Note: the PDK is modified. The flow below ran on IHP SG13G2 with a modified .lib file, in which the cells' delays, pin capacitances and power were randomly rescaled. The results are therefore not those of the original IHP SG13G2. The other PDK files (.lef, .gds, wire RC) are unchanged.

[src/rtl/mdu_seq_ctrl_pkg.sv]
// ---------------------------------------------------------------------------
// mdu_seq_ctrl_pkg
// Shared definitions for the EX-stage multiply/divide sequencer:
//   - mdu_state_e : sequencer FSM state encoding
//   - MDU_OP_*    : M-extension funct3 encodings
//   - mdu_is_div  : classifies an op as divide/remainder (funct3 bit 2)
// ---------------------------------------------------------------------------
package mdu_seq_ctrl_pkg;

    typedef enum logic [1:0] {
        IDLE = 2'd0,
        BUSY = 2'd1,
        DONE = 2'd2
    } mdu_state_e;

    localparam logic [2:0] MDU_OP_MUL    = 3'b000;
    localparam logic [2:0] MDU_OP_MULH   = 3'b001;
    localparam logic [2:0] MDU_OP_MULHSU = 3'b010;
    localparam logic [2:0] MDU_OP_MULHU  = 3'b011;
    localparam logic [2:0] MDU_OP_DIV    = 3'b100;
    localparam logic [2:0] MDU_OP_DIVU   = 3'b101;
    localparam logic [2:0] MDU_OP_REM    = 3'b110;
    localparam logic [2:0] MDU_OP_REMU   = 3'b111;

    // Divide and remainder ops all have funct3[2] set.
    function automatic logic mdu_is_div(input logic [2:0] op);
        return op[2];
    endfunction

endpackage

[src/rtl/mdu_seq_ctrl.sv]
// ---------------------------------------------------------------------------
// mdu_seq_ctrl
// Sequencer for the multi-cycle multiply/divide unit in the EX stage. Starts
// the unit on an M-extension op, stalls the front of the pipeline while the
// unit works, captures the result and presents it for one release cycle.
//
// Ports:
//   clk, rst_n     core clock, asynchronous active-low reset
//   mdu_en_EX      EX holds a valid M-extension op
//   mdu_op_EX[2:0] funct3 of the op (bit 2 = divide class)
//   div_zero_EX    divisor is zero (only meaningful for divide-class ops)
//   kill_EX        EX instruction squashed; abort any operation
//   unit_result_i  unit result, valid in the BUSY cycle where cnt == 0
//   unit_start_o   one-cycle start pulse to the unit
//   unit_op_o      op presented to the unit, stable from start through DONE
//   stall_mdu_o    hold PC, IF/ID and ID/EX; bubble into EX/MEM
//   done_o         result valid, EX instruction advances this cycle
//   result_o       captured result (zero outside DONE)
// ---------------------------------------------------------------------------
module mdu_seq_ctrl
    import mdu_seq_ctrl_pkg::*;
#(
    parameter int MUL_LAT = 2,
    parameter int DIV_LAT = 32,
    parameter int CNT_W   = $clog2(DIV_LAT + 1)
) (
    input  logic        clk,
    input  logic        rst_n,
    input  logic        mdu_en_EX,
    input  logic [2:0]  mdu_op_EX,
    input  logic        div_zero_EX,
    input  logic        kill_EX,
    input  logic [31:0] unit_result_i,
    output logic        unit_start_o,
    output logic [2:0]  unit_op_o,
    output logic        stall_mdu_o,
    output logic        done_o,
    output logic [31:0] result_o
);

    // Counter preload: the start cycle plus (LAT-1)+1 BUSY cycles gives LAT+1
    // stall cycles before DONE.
    localparam logic [CNT_W-1:0] MUL_CNT_INIT = CNT_W'(MUL_LAT - 1);
    localparam logic [CNT_W-1:0] DIV_CNT_INIT = CNT_W'(DIV_LAT - 1);

    mdu_state_e        state_q, state_d;
    logic [CNT_W-1:0]  cnt_q, cnt_d;
    logic [2:0]        op_q, op_d;
    logic [31:0]       result_q, result_d;

    // NOTE: sequential state uses non-blocking assignments so every register
    // samples the pre-edge values of the others, independent of statement order.
    always_ff @(posedge clk or negedge rst_n) begin
        if (!rst_n) begin
            state_q  <= IDLE;
            cnt_q    <= '0;
            op_q     <= '0;
            result_q <= '0;
        end else begin
            state_q  <= state_d;
            cnt_q    <= cnt_d;
            op_q     <= op_d;
            result_q <= result_d;
        end
    end

    // NOTE: every signal driven here gets a default first, so no path through
    // the case/if tree leaves one unassigned and infers a latch.
    always_comb begin
        state_d      = state_q;
        cnt_d        = cnt_q;
        op_d         = op_q;
        result_d     = result_q;
        unit_start_o = 1'b0;
        unit_op_o    = op_q;
        stall_mdu_o  = 1'b0;
        done_o       = 1'b0;
        result_o     = '0;

        if (kill_EX) begin
            // Abort wins in every state; result_q keeps its old value and no
            // late unit result is captured.
            state_d = IDLE;
            cnt_d   = '0;
        end else begin
            unique case (state_q)
                IDLE: begin
                    if (mdu_en_EX) begin
                        unit_start_o = 1'b1;
                        stall_mdu_o  = 1'b1;
                        // The latch happens at the edge; show the live op in
                        // the start cycle so the unit sees it immediately.
                        unit_op_o    = mdu_op_EX;
                        op_d         = mdu_op_EX;
                        state_d      = BUSY;
                        if (mdu_is_div(mdu_op_EX)) begin
                            // Divide by zero has a fixed architectural result,
                            // so the unit answers in its first BUSY cycle.
                            cnt_d = div_zero_EX ? '0 : DIV_CNT_INIT;
                        end else begin
                            cnt_d = MUL_CNT_INIT;
                        end
                    end
                end
                BUSY: begin
                    stall_mdu_o = 1'b1;
                    if (cnt_q != '0) begin
                        cnt_d = cnt_q - 1'b1;
                    end else begin
                        result_d = unit_result_i;
                        state_d  = DONE;
                    end
                end
                DONE: begin
                    // mdu_en_EX here belongs to the retiring instruction, so
                    // it must not restart the unit.
                    done_o   = 1'b1;
                    result_o = result_q;
                    state_d  = IDLE;
                end
                default: begin
                    state_d = IDLE;
                end
            endcase
        end

        // While reset is held the state is IDLE, but a live mdu_en_EX would
        // otherwise leak a start/stall; force the outputs quiet.
        if (!rst_n) begin
            unit_start_o = 1'b0;
            unit_op_o    = '0;
            stall_mdu_o  = 1'b0;
            done_o       = 1'b0;
            result_o     = '0;
        end
    end

endmodule

[config.mk]
export PLATFORM = ihp-sg13g2
export DESIGN_NAME = mdu_seq_ctrl
export DESIGN_NICKNAME = d
export VERILOG_FILES = /design/src/rtl/mdu_seq_ctrl_pkg.sv /design/src/rtl/mdu_seq_ctrl.sv
export SDC_FILE = /design/constraint.sdc
export NUM_CORES = 1
export LEC_CHECK = 0
export BUFFER_PORTS_ARGS = -buffer_cell sg13g2_buf_1
export CORE_UTILIZATION = 51
export DETAILED_ROUTE_END_ITERATION = 8
export GPL_ROUTABILITY_DRIVEN = 0
export LIB_FILES = /design/modified/sg13g2_stdcell_typ_1p20V_25C.lib
export PLACE_DENSITY_LB_ADDON = 0.2
export SLEW_MARGIN = 30
export SYNTH_ARGS = -nofsm -noshare
export SYNTH_HDL_FRONTEND = slang
export SYNTH_SLANG_ARGS = --single-unit
[constraint.sdc]
create_clock -name clk -period 1 [get_ports clk]
set_clock_uncertainty 0.2 [all_clocks]
set_input_delay 0.1 -clock clk [delete_from_list [all_inputs] [get_ports clk]]
set_output_delay 0.1 -clock clk [all_outputs]
set_load 0.02 [all_outputs]
[ihp-sg13g2_excerpts/config.mk]
# Some lines of ihp-sg13g2/config.mk
# The design's config.mk overrides what is set with ?=.
export DONT_USE_CELLS += \
sg13g2_lgcp_1 \
sg13g2_sighold \
sg13g2_slgcp_1 \
sg13g2_dfrbp_2
export IO_PLACER_V ?= Metal2
export IO_PLACER_H ?= Metal3
export MIN_ROUTING_LAYER    ?= Metal2
export MAX_ROUTING_LAYER    ?= Metal5
[ihp-sg13g2_excerpts/tech.lef]
# Some lines of ihp-sg13g2/lef/sg13g2_tech.lef
LAYER Metal1
  TYPE ROUTING ;
  DIRECTION HORIZONTAL ;
  PITCH 0.42 ;
  WIDTH 0.16 ;
END Metal1
LAYER Metal2
  TYPE ROUTING ;
  DIRECTION VERTICAL ;
  PITCH 0.48 ;
  WIDTH 0.20 ;
END Metal2
LAYER Metal3
  TYPE ROUTING ;
  DIRECTION HORIZONTAL ;
  PITCH 0.42 ;
  WIDTH 0.20 ;
END Metal3
LAYER Metal4
  TYPE ROUTING ;
  DIRECTION VERTICAL ;
  PITCH 0.48 ;
  WIDTH 0.20 ;
END Metal4
LAYER Metal5
  TYPE ROUTING ;
  DIRECTION HORIZONTAL ;
  PITCH 0.42 ;
  WIDTH 0.20 ;
END Metal5
# Some lines of ihp-sg13g2/lef/sg13g2_stdcell.lef
SITE CoreSite
  CLASS CORE ;
  SIZE 0.48 BY 3.78 ;
END CoreSite
[ihp-sg13g2_excerpts/setRC.tcl]
# Some lines of ihp-sg13g2/setRC.tcl
# kohm/um and pF/um, for estimates until the routed wires are extracted.
set_layer_rc -layer Metal2 -resistance 2.53519E-03 -capacitance 1.69121E-04
set_layer_rc -layer Metal3 -resistance 1.54329E-03 -capacitance 1.82832E-04
set_layer_rc -layer Metal4 -resistance 6.31424E-04 -capacitance 1.66454E-04
set_layer_rc -layer Metal5 -resistance 6.84051E-04 -capacitance 8.57431E-05
set_wire_rc -signal -resistance 2.07259E-03 -capacitance 1.73072E-04
set_wire_rc -clock -resistance 2.48603E-03 -capacitance 1.44812E-04
[ihp-sg13g2_excerpts/modified/cells.lib]
/* modified .lib (not the original values) */
/* An excerpt, not the whole library; the values are the modified ones that the flow read. Cells:
   for some kinds of gate, the type with the most instances after synthesis (run 1). Some cells of
   the worst setup path after synthesis (run 1) are included. Delay tables are given for some arcs
   of that path, cut to the rows and columns near its slews and loads. Where several tables fit an
   arc's edges, the slowest sets its delay; tables that set no delay on this path are left out.
   Further tables are examples, with their first few index points only. Other cells, attributes and
   tables are omitted. */
/* /design/modified/sg13g2_stdcell_typ_1p20V_25C.lib (modified) */
library (sg13g2_stdcell_typ_1p20V_25C) {
  delay_model : table_lookup;
  capacitive_load_unit (1,pf);
  leakage_power_unit : "1pW";
  time_unit : "1ns";
  voltage_unit : "1V";
  nom_voltage : 1.2;
  power_lut_template (POWER_7x7ds1) {
    variable_1 : input_transition_time;
    variable_2 : total_output_net_capacitance;
  }
  lu_table_template (TIMING_DELAY_7x7ds1) {
    variable_1 : input_net_transition;
    variable_2 : total_output_net_capacitance;
  }
  power_lut_template (passive_POWER_7x1ds1) {
    variable_1 : input_transition_time;
  }
  cell (sg13g2_a22oi_1) {
    area : 10.8486;
    cell_leakage_power : 180.525;
    pin (Y) {
      direction : "output";
      function : "!((A1*A2)+(B1*B2))";
      timing () {
        related_pin : "A1";
        timing_sense : negative_unate;
        timing_type : combinational;
        cell_rise (TIMING_DELAY_7x7ds1) {
          index_1 ("0.0186, 0.0966, 0.174");
          index_2 ("0.001, 0.0234, 0.039");
          values ( \
            "0.0281192, 0.096486, 0.143385", \
            "0.0426546, 0.113805, 0.160898", \
            "0.0512983, 0.128221, 0.175736" \
          );
        }
      }
    }
    pin (A1) {
      direction : "input";
      capacitance : 0.00332086;
    }
    pin (A2) {
      direction : "input";
      capacitance : 0.00331239;
    }
    pin (B1) {
      direction : "input";
      capacitance : 0.00325052;
    }
    pin (B2) {
      direction : "input";
      capacitance : 0.00322647;
    }
  }
  cell (sg13g2_and2_1) {
    area : 9.072;
    cell_leakage_power : 170.636;
    pin (X) {
      direction : "output";
      function : "(A*B)";
      timing () {
        related_pin : "A";
        timing_sense : positive_unate;
        timing_type : combinational;
        cell_rise (TIMING_DELAY_7x7ds1) {
          index_1 ("0.0186, 0.0966");
          index_2 ("0.001, 0.0234, 0.039");
          values ( \
            "0.0417674, 0.0851017, 0.112635", \
            "0.0620469, 0.105994, 0.133479" \
          );
        }
      }
      internal_power () {
        related_pin : "B";
        rise_power (POWER_7x7ds1) {
          index_1 ("0.0186, 0.0966");
          index_2 ("0.001, 0.0234, 0.039");
          values ( \
            "0.0108864, 0.0114471, 0.0114504", \
            "0.0105429, 0.0110449, 0.0111791" \
          );
        }
      }
    }
    pin (A) {
      direction : "input";
      capacitance : 0.00259341;
    }
    pin (B) {
      direction : "input";
      capacitance : 0.00258684;
    }
  }
  cell (sg13g2_buf_1) {
    area : 7.2576;
    cell_leakage_power : 179.817;
    pin (X) {
      direction : "output";
      function : "A";
    }
    pin (A) {
      direction : "input";
      capacitance : 0.00228602;
    }
  }
  cell (sg13g2_buf_8) {
    area : 23.5872;
    pin (X) {
      direction : "output";
      function : "A";
      timing () {
        related_pin : "A";
        timing_sense : positive_unate;
        timing_type : combinational;
        cell_rise (TIMING_DELAY_7x7ds1) {
          index_1 ("0.0966, 0.174, 0.3294");
          index_2 ("0.001, 0.1872");
          values ( \
            "0.0487128, 0.0872014", \
            "0.0615035, 0.101013", \
            "0.0799989, 0.121829" \
          );
        }
        cell_fall (TIMING_DELAY_7x7ds1) {
          index_1 ("0.0186, 0.0966, 0.174");
          index_2 ("0.001, 0.1872, 0.312");
          values ( \
            "0.0327812, 0.0668637, 0.085437", \
            "0.052103, 0.0868145, 0.105419", \
            "0.0649672, 0.100804, 0.119416" \
          );
        }
      }
    }
    pin (A) {
      direction : "input";
      capacitance : 0.00865144;
    }
  }
  cell (sg13g2_dfrbpq_1) {
    area : 48.9888;
    cell_leakage_power : 663.671;
    pin (Q) {
      direction : "output";
      function : "IQ";
      timing () {
        related_pin : "CLK";
        timing_sense : non_unate;
        timing_type : rising_edge;
        cell_fall (TIMING_DELAY_7x7ds1) {
          index_1 ("0.0186, 0.0966");
          index_2 ("0.001, 0.0234, 0.039");
          values ( \
            "0.0802282, 0.108741, 0.12674", \
            "0.0997849, 0.128364, 0.146434" \
          );
        }
      }
    }
    pin (CLK) {
      direction : "input";
      capacitance : 0.0025758;
      internal_power () {
        rise_power (passive_POWER_7x1ds1) {
          index_1 ("0.0186, 0.0966, 0.174");
          values ( \
            "0.00938978, 0.00906142, 0.00908386" \
          );
        }
      }
    }
    pin (D) {
      direction : "input";
      capacitance : 0.00132025;
    }
    pin (RESET_B) {
      direction : "input";
      capacitance : 0.00473059;
    }
    ff (IQ,IQN) {
      clear : "RESET_B'";
      clocked_on : "CLK";
      next_state : "D";
    }
  }
  cell (sg13g2_inv_1) {
    area : 5.4432;
    cell_leakage_power : 120.966;
    pin (Y) {
      direction : "output";
      function : "!(A)";
      timing () {
        related_pin : "A";
        timing_sense : negative_unate;
        timing_type : combinational;
        cell_rise (TIMING_DELAY_7x7ds1) {
          index_1 ("0.0186, 0.0966, 0.174");
          index_2 ("0.001, 0.0234, 0.039");
          values ( \
            "0.0113106, 0.0466933, 0.0704754", \
            "0.0219084, 0.0700585, 0.0947881", \
            "0.0272026, 0.0885665, 0.11618" \
          );
        }
      }
    }
    pin (A) {
      direction : "input";
      capacitance : 0.00209324;
    }
  }
  cell (sg13g2_mux2_1) {
    area : 18.144;
    cell_leakage_power : 596.14;
    pin (X) {
      direction : "output";
      function : "(!S*A0)+(S*A1)";
      timing () {
        related_pin : "S";
        timing_sense : negative_unate;
        timing_type : combinational;
        when : "(A0 * !A1)";
        cell_fall (TIMING_DELAY_7x7ds1) {
          index_1 ("0.0186, 0.0966");
          index_2 ("0.001, 0.0234, 0.039");
          values ( \
            "0.130291, 0.192403, 0.226362", \
            "0.161672, 0.223717, 0.257791" \
          );
        }
      }
      internal_power () {
        related_pin : "S";
        rise_power (POWER_7x7ds1) {
          index_1 ("0.0186, 0.0966, 0.174");
          index_2 ("0.001, 0.0234, 0.039");
          values ( \
            "0.00907677, 0.00945737, 0.00948487", \
            "0.00898543, 0.00934673, 0.00940513", \
            "0.00895423, 0.00924473, 0.00930633" \
          );
        }
      }
    }
    pin (A0) {
      direction : "input";
      capacitance : 0.00244688;
    }
    pin (A1) {
      direction : "input";
      capacitance : 0.00253846;
    }
    pin (S) {
      direction : "input";
      capacitance : 0.00444427;
    }
  }
  cell (sg13g2_nand2b_2) {
    area : 14.5152;
    cell_leakage_power : 278.626;
    pin (Y) {
      direction : "output";
      function : "!(!A_N*B)";
      timing () {
        related_pin : "A_N";
        timing_sense : positive_unate;
        timing_type : combinational;
        cell_fall (TIMING_DELAY_7x7ds1) {
          index_1 ("0.0186, 0.0966, 0.174");
          index_2 ("0.001, 0.0468, 0.078");
          values ( \
            "0.0412647, 0.0922342, 0.124937", \
            "0.0599696, 0.111049, 0.143794", \
            "0.0727841, 0.124492, 0.157249" \
          );
        }
      }
    }
    pin (A_N) {
      direction : "input";
      capacitance : 0.00215569;
    }
    pin (B) {
      direction : "input";
      capacitance : 0.00550335;
    }
  }
  cell (sg13g2_nor2_1) {
    area : 7.2576;
    cell_leakage_power : 184.09;
    pin (Y) {
      direction : "output";
      function : "!(A+B)";
    }
    pin (A) {
      direction : "input";
      capacitance : 0.00282783;
    }
    pin (B) {
      direction : "input";
      capacitance : 0.00271473;
    }
  }
  cell (sg13g2_nor2_2) {
    area : 10.8864;
    pin (Y) {
      direction : "output";
      function : "!(A+B)";
      timing () {
        related_pin : "A";
        timing_sense : negative_unate;
        timing_type : combinational;
        cell_rise (TIMING_DELAY_7x7ds1) {
          index_1 ("0.0186, 0.0966");
          index_2 ("0.039, 0.0648");
          values ( \
            "0.0954828, 0.142532", \
            "0.115322, 0.162638" \
          );
        }
      }
    }
    pin (A) {
      direction : "input";
      capacitance : 0.00539709;
    }
    pin (B) {
      direction : "input";
      capacitance : 0.00521202;
    }
  }
  cell (sg13g2_o21ai_1) {
    area : 9.072;
    cell_leakage_power : 310.268;
    pin (Y) {
      direction : "output";
      function : "!((A1+A2)*B1)";
      timing () {
        related_pin : "A1";
        timing_sense : negative_unate;
        timing_type : combinational;
        cell_rise (TIMING_DELAY_7x7ds1) {
          index_1 ("0.0186, 0.0966, 0.174");
          index_2 ("0.001, 0.0234, 0.039");
          values ( \
            "0.0554784, 0.18561, 0.274717", \
            "0.0791391, 0.212507, 0.301848", \
            "0.0945237, 0.235525, 0.325193" \
          );
        }
      }
    }
    pin (A1) {
      direction : "input";
      capacitance : 0.0028321;
    }
    pin (A2) {
      direction : "input";
      capacitance : 0.0028061;
    }
    pin (B1) {
      direction : "input";
      capacitance : 0.00269609;
    }
  }
  cell (sg13g2_or3_2) {
    area : 14.5152;
    cell_leakage_power : 344.178;
    pin (X) {
      direction : "output";
      function : "(A+B+C)";
      timing () {
        related_pin : "A";
        timing_sense : positive_unate;
        timing_type : combinational;
        cell_rise (TIMING_DELAY_7x7ds1) {
          index_1 ("0.0186, 0.0966, 0.174");
          index_2 ("0.001, 0.0468");
          values ( \
            "0.0655325, 0.130351", \
            "0.104056, 0.169496", \
            "0.131656, 0.198881" \
          );
        }
      }
    }
    pin (A) {
      direction : "input";
      capacitance : 0.00201684;
    }
    pin (B) {
      direction : "input";
      capacitance : 0.0019668;
    }
    pin (C) {
      direction : "input";
      capacitance : 0.00186943;
    }
  }
}
Results with the modified .lib:
# Cells and area after synthesis (run 1), for the excerpt's cell types

Cells by type:

| cell             | count | area (µm²) |
|---|---|---|
| dfrbpq_1         | 43    | 2106.5 |
| and2_1           | 40    | 362.9 |
| mux2_1           | 32    | 580.6 |
| o21ai_1          | 12    | 108.9 |
| nor2_1           | 8     | 58.1 |
| buf_1            | 6     | 43.5 |
| inv_1            | 6     | 32.7 |
| buf_8            | 4     | 94.3 |
| a22oi_1          | 3     | 32.5 |
| nand2b_2         | 2     | 29.0 |
| or3_2            | 1     | 14.5 |
| nor2_2           | 1     | 10.9 |
| other types (11) | 17    | 212.3 |
| total            | 175   | 3686.7 |

# Cell delays on the worst setup path before layout (run 1)

No wires, ideal clock.

Kind: flip-flop to flip-flop
Clock arrival at the launching flip-flop: 0.0000 ns

Arc by arc:

| cell     | pins     | transitions  | input transition (ns) | output load (pF) | arc delay (ns) | output arrival (ns) |
|---|---|---|---|---|---|---|
| dfrbpq_1 | CLK -> Q | rise -> fall | 0.0000                | 0.0096           | 0.0865         | 0.0865 |
| nand2b_2 | A_N -> Y | fall -> fall | 0.0204                | 0.0101           | 0.0519         | 0.1384 |
| nand2b_2 | A_N -> Y | fall -> fall | 0.0224                | 0.0085           | 0.0505         | 0.1889 |
| buf_8    | A -> X   | fall -> fall | 0.0202                | 0.0299           | 0.0385         | 0.2274 |
| nor2_2   | A -> Y   | fall -> rise | 0.0139                | 0.0398           | 0.0958         | 0.3232 |
| buf_8    | A -> X   | rise -> rise | 0.1130                | 0.0448           | 0.0605         | 0.3837 |
| mux2_1   | S -> X   | rise -> fall | 0.0205                | 0.0013           | 0.1320         | 0.5157 |

Data arrival time: 0.5157 ns
Data required time: 0.7372 ns
Slack: 0.2215 ns

Results with the modified .lib:
==> results of run 1 <==
## registers in the layout, indices dropped and copies added, names as in the netlist
name / flops
cnt_q: 6
op_q: 3
result_q: 32
state_q: 2
## where the power goes
part	switching, mW	internal (mW)
registers	0.231	2.82
logic	0.352	0.673
clock network	0.366	0.389
total	0.949	3.89
## kinds of logic after synthesis
| family | count (synthesis) | synth area share |
|---|---|---|
| multiplexers | 35 | 0.174 |
| AND/OR/NAND/NOR | 62 | 0.159 |
| buffers and inverters | 16 | 0.0463 |
| AO/OA/AOI/OAI | 19 | 0.0492 |
| flip-flops | 43 | 0.571 |
## layer usage
layer | track usage | vias to the layer above | wire (µm)
Metal1 | - | 929 | -
Metal4 | 0 | 0 | 43
Metal5 | 0 | - | 0
Metal3 | 0.121 | 12 | 3530
Metal2 | 0.190 | 785 | 4160
## cells in the final DEF, fill, tap and decap left out, types with 2 or more instances in the layout
| master | count |
|---|---|
| buf_1 | 94 |
| dlygate4sd3_1 | 46 |
| dfrbpq_1 | 43 |
| and2_1 | 40 |
| mux2_1 | 32 |
| o21ai_1 | 12 |
| buf_4 | 10 |
| buf_2 | 9 |
| nor2_1 | 8 |
| inv_1 | 6 |
| a21oi_1 | 3 |
| a22oi_1 | 3 |
| mux2_2 | 3 |
| and3_1 | 2 |
| nand2b_2 | 2 |
| dlygate4sd2_1 | 2 |
## worst max-delay path: stages
cell           delay [ns]
dlygate4sd3_1        0.18
buf_1                0.04
nor2_1               0.02
o21ai_1              0.08
o21ai_1              0.09
nor4_2               0.10
dlygate4sd3_1        0.20
a21o_1               0.03
## timing repair
action	in CTS	in global routing
hold buffers	48	0
setup buffers	0	2
resized for setup	0	4
hold endpoints to repair	43	0
endpoints found under the setup margin	0	30
## area by class of cell
cell class                      count  area, µm²
Sequential cell                    43       2110
Timing Repair Buffer              148       1540
Fill cell                         298       1750
Clock buffer                       14        176
Multi-Input combinational cell    116       1420
Inverter                            6       32.7
## worst min-delay path by stage
| stage | slack, ns | from | to | depth (start not counted) |
|---|---|---|---|---|
| after floorplan | -0.06 | cnt_q[5] | cnt_q[5] | 1 |
| after global placement | -0.06 | cnt_q[5] | cnt_q[5] | 1 |
| after detailed placement | -0.06 | cnt_q[5] | cnt_q[5] | 1 |
| after CTS | 0.0004 | result_q[19] | result_q[19] | 1 |
| after global routing | 0.007 | result_q[8] | result_q[8] | 1 |
| final | -0.002 | result_q[25] | result_q[25] | 1 |
==> results.md, run 1 <==
- First-pass GRT wire length: ~12 mm
- Clock buffer depth: 2
- I/O Pins: 78
- Area after DPL: about 4300 µm²
- Final ANT Viol Nets: 0
- 1st-iter DRT viols: 87
- Post-synth top cells: dfrbpq_1 (43), and2_1 (40), mux2_1 (32)
- Worst-margin pin slew: 0.131 ns
- Mapped Nets: around 220
- Yosys cell types: 23
- Setup violations, final: 0
- Dpl hpwl: between 5 and 6 mm
- Slew Limit Fails: 0
- Antenna diodes: 0
- Max-fanout violation count: 0
- Routed Wire Length: around 7.7 mm
- Routed via count: approximately 1.7k
- Pwr Total: 4.84 mW
- Max rail drop VDD: between 0.008 and 0.009 V
- Pin count of the biggest net entering global routing: 9
- Number of detailed-route iterations in the first pass: 4
- R2r endpoint: cnt_q[0]
- Run status: complete, but fails checks
- Synth warnings: 1
- Most common cell in the netlist: dfrbpq_1
- Starting Density: 0.525
- Leading area contributor after synthesis: dfrbpq_1
- Fmax: approximately 1000 MHz
- CP endpoint: cnt_q[0]
- Largest fanout on the critical path: 2
- Global route overflow: 0
- Die Area: between 10,000 and 15,000 µm²
- Leak pwr: about 270 nW
- Port Buffers: 77
- Post-Syn Area: about 3700 µm²
- Top cell type's share of synthesized area: 0.571
- Count of final hold-check violations: 3
- Vias in the first global route: around 1.9k
- Critical Path Start: mdu_en_EX
- DRC: 0
- Clock slew at reported path FFs: about 0.02 ns
- Final Cycle Share: 0.998
- R2r worst-path depth: 7
- Area Overhead vs Synth: 43.0%
- Syn Area/Cell: ~21 µm²
- Worst R2R Start: state_q[1]
- Final Critical Period: between 0.9 and 1 ns
- Die X-Extent: about 120 µm
- Worst skew pair latency: roughly 0.11 ns
- Cell area after layout: 5270 µm²
- WHS: -0.00240 ns
- Unrepaired setup endpoints after global routing: yes
- Seq/Total Area, Yosys: 0.571
- H-tree levels: 3
- Row cnt: 22
- Place WS: about 0.12 ns
- PD cells: around 900 nW/µm²
- Slew HR: 0.948
- Final core utilization: 0.751
- Crit Path Category: input port to flip-flop
- CTS Buf Count: 9
- Max Cap Viol: 0
- Routed vias/inst: 5.28
- Gr usage total: 0.0758
- Setup crit start kind: input port
- R2R setup slack: 0.03 ns
- Number of synthesized register bits: between 40 and 50
- Violated checks: negative hold slack
- Top post-synthesis cells by area: dfrbpq_1 (57%), mux2_1 (16%), and2_1 (9.8%)
- Layout cell share with drive strength beyond 1: 0.0917
- Type of destination of the critical path: flip-flop
- Routed wire length per instance: 23.6 µm
- WP data arrival: roughly 0.85 ns
- Placed cell count: ~260
- Initial antenna violation count: 0
- CTS tree: built
- Syn Inst Count: roughly 180
- Ys flop type: dfrbpq_1
- Core area: roughly 7000 µm²
- Tapcell Cnt: 0
- CP Data Required Time: around 0.85 ns
- Sink Count: 43
- Setup TNS: 0 ns
- Type of the worst min-delay path: flip-flop to flip-flop
- Post-Layout Cell Count: 327
- Nets@finish: approximately 360
- Die Ht: between 100 and 150 µm
- Root Buffer: buf_4
- Fin worst setup slack: 0.00186 ns
Power figures use the tool's default switching activity.
==> run 2: changes to the inputs <==
Settings changed: CTS_CLUSTER_DIAMETER set to 60, GPL_TIMING_DRIVEN set to 0.
Results with the modified .lib:
==> results.md, run 2 (same netlist as run 1, synthesis figures left out) <==
- Final Cycle Share: 0.957
- H-tree levels: 3
- Top Usage Layer GRT: Metal2
- Routed via count: roughly 1.8k
- Run status: complete, but fails checks
- Gr usage total: 0.0812
- Clock buffer depth: 2
- CTS Buf Count: 9
- Largest regs: result_q (32), cnt_q (6), op_q (3)
- Starting Density: 0.525
- 1st-iter DRT viols: 61
- Max reg flops: 32
- Area after DPL: between 4000 and 5000 µm²
- Cell area after layout: 5390 µm²
- CP Data Required Time: 0.70 ns
- Leak pwr: between 200 and 300 nW
- Area Overhead vs Synth: 46.1%
- Routed wire length per instance: between 20 and 25 µm
- R2R setup slack: around 0.07 ns
- Dpl hpwl: roughly 5.4 mm
- Global route overflow: 0
- Antenna diodes: 0
- Routed Wire Length: between 8 and 9 mm
- CTS tree: built
- Slew HR: 0.923
- Commonest non-fill, non-tap cells in the layout: buf_1 (93), dlygate4sd3_1 (48), dfrbpq_1 (43), and2_1 (40), mux2_1 (32)
- Number of detailed-route iterations in the first pass: 4
- Max-fanout violation count: 0
- Port Buffers: 77
- Fmax: between 1000 and 1500 MHz
- Unrepaired setup endpoints after global routing: no
- Setup crit start kind: input port
- Hold Startpoint: result_q[28]
- Die Ht: 120 µm
- Nets@finish: between 300 and 400
- Final core utilization: 0.767
- Worst hold path stage count: 1
- WP data arrival: roughly 0.66 ns
- Final ANT Viol Nets: 0
- Die X-Extent: roughly 120 µm
- Setup violations, final: 0
- Worst-margin pin slew: 0.194 ns
- I/O Pins: 78
- Type of the worst min-delay path: flip-flop to flip-flop
- Vias in the first global route: around 1.8k
- Tapcell Cnt: 0
- Most common cell after layout, fill and taps aside: buf_1
- GR Metal4 Demand/Resource: 0
- Type of destination of the critical path: primary output
- Routed vias/inst: ~5.4
- Die Area: ~14,000 µm²
- WHS Endpoint: result_q[28]
- Worst skew pair latency: roughly 0.11 ns
- WHS: -0.00137 ns
- Layout cell share with drive strength beyond 1: 0.111
- Max Cap Viol: 0
- Root Buffer: buf_4
- Row cnt: 22
- First-pass GRT wire length: ~13 mm
- Setup TNS: 0 ns
- Slew Limit Fails: 0
- R2r worst-path depth: 9
- DRC: 0
- Count of final hold-check violations: 1
- Max rail drop VDD: 0.0116 V
- Largest fanout on the critical path: 6
- Sink Count: 43
- Metal3 Usage GRT: 0.116
- Pin count of the biggest net entering global routing: 9
- Violated checks: negative hold slack
- GR Layer Usage Metal2: 0.221
- Initial antenna violation count: 0
- Worst R2R Start: state_q[1]
- PD cells: just over 900 nW/µm²
- Top reg by flops: result_q
- Crit Path Category: input port to primary output
- Core area: approximately 7000 µm²
- Final Critical Period: ~0.96 ns
- Clock slew at reported path FFs: about 0.020 ns
- R2r endpoint: result_q[21]
run 2: cell types whose count changed in the layout (fill, tap and decap cells not counted), moves of 2 or more:
cell / previous run / this run
buf_2: 9 / 11
dlygate4sd3_1: 46 / 48
dlygate4sd2_1: 2 / 0
buf_8: 1 / 5
run 2: critical path, cell delays in order:
cell	delay (ns)
dlygate4sd3_1	0.18
buf_1	0.04
nand3b_1	0.04
buf_4	0.05
mux2_1	0.12
and2_1	0.06
buf_1	0.07
run 2: metal layers:
metal	up-vias	routed length, µm
Metal1	946	-
Metal2	811	4550
Metal3	27	3470
Metal4	0	99
Metal5	-	0
run 2: what timing repair did:
action                                  4_1_cts  5_1_grt
resized for setup                             3        6
setup buffers                                 2        3
endpoints found under the setup margin       48       51
endpoints found under the hold margin        42        1
hold buffers                                 47        1
pin swaps                                     1        1
run 2: worst max path at each step:
stage,from,endpoint,slack [ns]
global placement,rst_n,result_o[2],-0.30
floorplan,state_q[1],result_q[10],0.22
detailed placement,state_q[1],result_q[6],-0.05
global route,rst_n,result_o[4],0.002
finish,mdu_en_EX,unit_op_o[1],0.04
CTS,rst_n,result_o[5],0.0003
run 2: power by group:
| group | total, mW | internal [mW] | switching, mW |
|---|---|---|---|
| sequential | 3.05 | 2.82 | 0.227 |
| combinational | 1.11 | 0.734 | 0.375 |
| clock | 0.766 | 0.390 | 0.377 |
run 2: cell type report:
| class | count | area (µm²) |
|---|---|---|
| timing repair buffer | 146 | 1540 |
| sequential | 43 | 2110 |
| multi-input combinational | 116 | 1410 |
| fill | 285 | 1640 |
| buffer | 8 | 123 |
| clock buffer | 14 | 176 |
| inverter | 6 | 32.7 |
run 2: metrics by stage:
step           setup slack, ns  hold slack, ns  cells  power [mW]
5_1_grt                0.00175         0.00652    333        5.18
6_report                0.0432        -0.00137    333        4.93
3_5_place_dp           -0.0489         -0.0544    268        3.94
3_3_place_gp            -0.301         -0.0525    252        3.88
2_1_floorplan            0.221         -0.0626    175        3.68
4_1_cts               0.000272        0.000250    331        4.91
==> run 3: changes to the inputs <==
Settings changed: CORE_UTILIZATION 51 to 46.
Clock period 1 ns to 0.8 ns, I/O delays scaled along.
Results with the modified .lib:
==> results.md, run 3 (same netlist as run 1, synthesis figures left out) <==
- Max Cap Viol: 0
- Root Buffer: buf_4
- Pwr Total: ~6.4 mW
- CTS Buf Count: 9
- Die Ht: about 120 µm
- WHS: around 0.00038 ns
- Run status: complete, but fails checks
- Fillers: around 290
- Dpl hpwl: roughly 5.6 mm
- Pin count of the biggest net entering global routing: 9
- Crit Path Category: flip-flop to primary output
- Routed wire length per instance: approximately 26 µm
- PD cells: approximately 1100 nW/µm²
- Slew HR: 0.938
- H-tree levels: 3
- Worst skew pair latency: 0.11 ns
- Global route overflow: 0
- Sink Count: 43
- Nets@finish: between 300 and 400
- Final ANT Viol Nets: 0
- Routed Wire Length: a little over 9 mm
- Port Buffers: 77
- Type of the worst min-delay path: input port to flip-flop
- Place WS: -0.239 ns
- Routed vias/inst: between 5 and 6
- Routed via count: 1,890
- DRC: 0
- Worst-margin pin slew: between 0.15 and 0.2 ns
- Top reg by flops: result_q
- Fin worst setup slack: -0.0302 ns
- Area after DPL: 4350 µm²
- Gr usage total: 0.0752
- Clock slew at reported path FFs: around 0.02 ns
- Setup crit start kind: flip-flop
- Placed cell count: between 200 and 300
- Violated checks: negative setup slack
- CP Data Required Time: around 0.52 ns
- Final Critical Period: ~0.83 ns
- Slew Limit Fails: 0
- Leak pwr: 303 nW
- Count of final hold-check violations: 0
- I/O Pins: a little under 80
- Tapcell Cnt: 0
- Number of detailed-route iterations in the first pass: 4
- WP data arrival: roughly 0.55 ns
- Max reg flops: 32
- Final core utilization: 0.788
- Largest fanout on the critical path: 4
- CTS tree: built
- Initial antenna violation count: 0
- Multi-input logic area: ~1400 µm²
- Unrepaired setup endpoints after global routing: yes
- Type of destination of the critical path: primary output
- Cell area after layout: between 6000 and 7000 µm²
- Die X-Extent: 125 µm
- Core area: between 7000 and 8000 µm²
- Area Overhead vs Synth: 64.9%
- Commonest non-fill, non-tap cells in the layout: buf_1 (63), buf_2 (47), dlygate4sd3_1 (46), dfrbpq_1 (40), and2_1 (37)
- Setup TNS: -0.518 ns
- Max rail drop VDD: between 0.007 and 0.008 V
- First-pass GRT wire length: 12.9 mm
- Row cnt: 23
- Register area: 2110 µm²
- Layout cell share with drive strength beyond 1: 0.272
- Post-Layout Cell Count: about 350
- Antenna diodes: 0
- Max-fanout violation count: 0
- Setup violations, final: 35
- Most common cell after layout, fill and taps aside: buf_1
- Largest regs: result_q (32), cnt_q (6), op_q (3)
- Starting Density: 0.478
- Final Cycle Share: 1.04
- Clock buffer depth: 2
- Vias in the first global route: just under 2k
- 1st-iter DRT viols: 63
- Fmax: between 1000 and 1500 MHz
- Die Area: between 15,000 and 20,000 µm²
## run 3: worst paths after layout
path	startpoint	slack [ns]	endpoint	depth (start not counted)
min	mdu_en_EX	0.0004	op_q[2]	4
max reg2reg	state_q[0]	-0.02	result_q[0]	9
min reg2reg	result_q[28]	0.0004	result_q[28]	1
max	state_q[0]	-0.03	unit_op_o[2]	6
max in group asynchronous	rst_n	0.21	result_q[9]	4
min in group asynchronous	rst_n	0.02	op_q[1]	3
## run 3: layout make-up
class                           count  share of cell area
Multi-Input combinational cell    116               0.236
Clock buffer                       14              0.0289
Timing Repair Buffer              166               0.347
Inverter                            6             0.00537
Sequential cell                    43               0.347
Buffer                              8              0.0346
## run 3: worst max-delay path: stages (launching register included)
cell and delay, ns:
dfrbpq_2 0.09, nor2_2 0.03, nand3b_1 0.04, buf_2 0.05, mux2_1 0.13, and2_1 0.05
buf_2 0.05
## run 3: report_power, final
| part | switching (mW) | total, mW | internal (mW) |
|---|---|---|---|
| Sequential | 0.306 | 3.84 | 3.54 |
| Combinational | 0.531 | 1.60 | 1.07 |
| Clock | 0.485 | 0.972 | 0.487 |
| Total | 1.32 | 6.42 | 5.09 |
## run 3: repair_timing
| action | 4_1_cts | 5_1_grt |
|---|---|---|
| resized for setup | 66 | 35 |
| setup buffers | 15 | 13 |
| setup endpoints to repair | 73 | 71 |
| pin swaps | 14 | 13 |
| hold endpoints to repair | 45 | 4 |
| hold buffers | 48 | 1 |
## run 3: metal layers
layer	track usage	up-vias	wire length, µm
Metal5	0	-	0
Metal4	0	0	131
Metal3	0.118	28	3770
Metal2	0.192	883	5160
Metal1	-	979	-
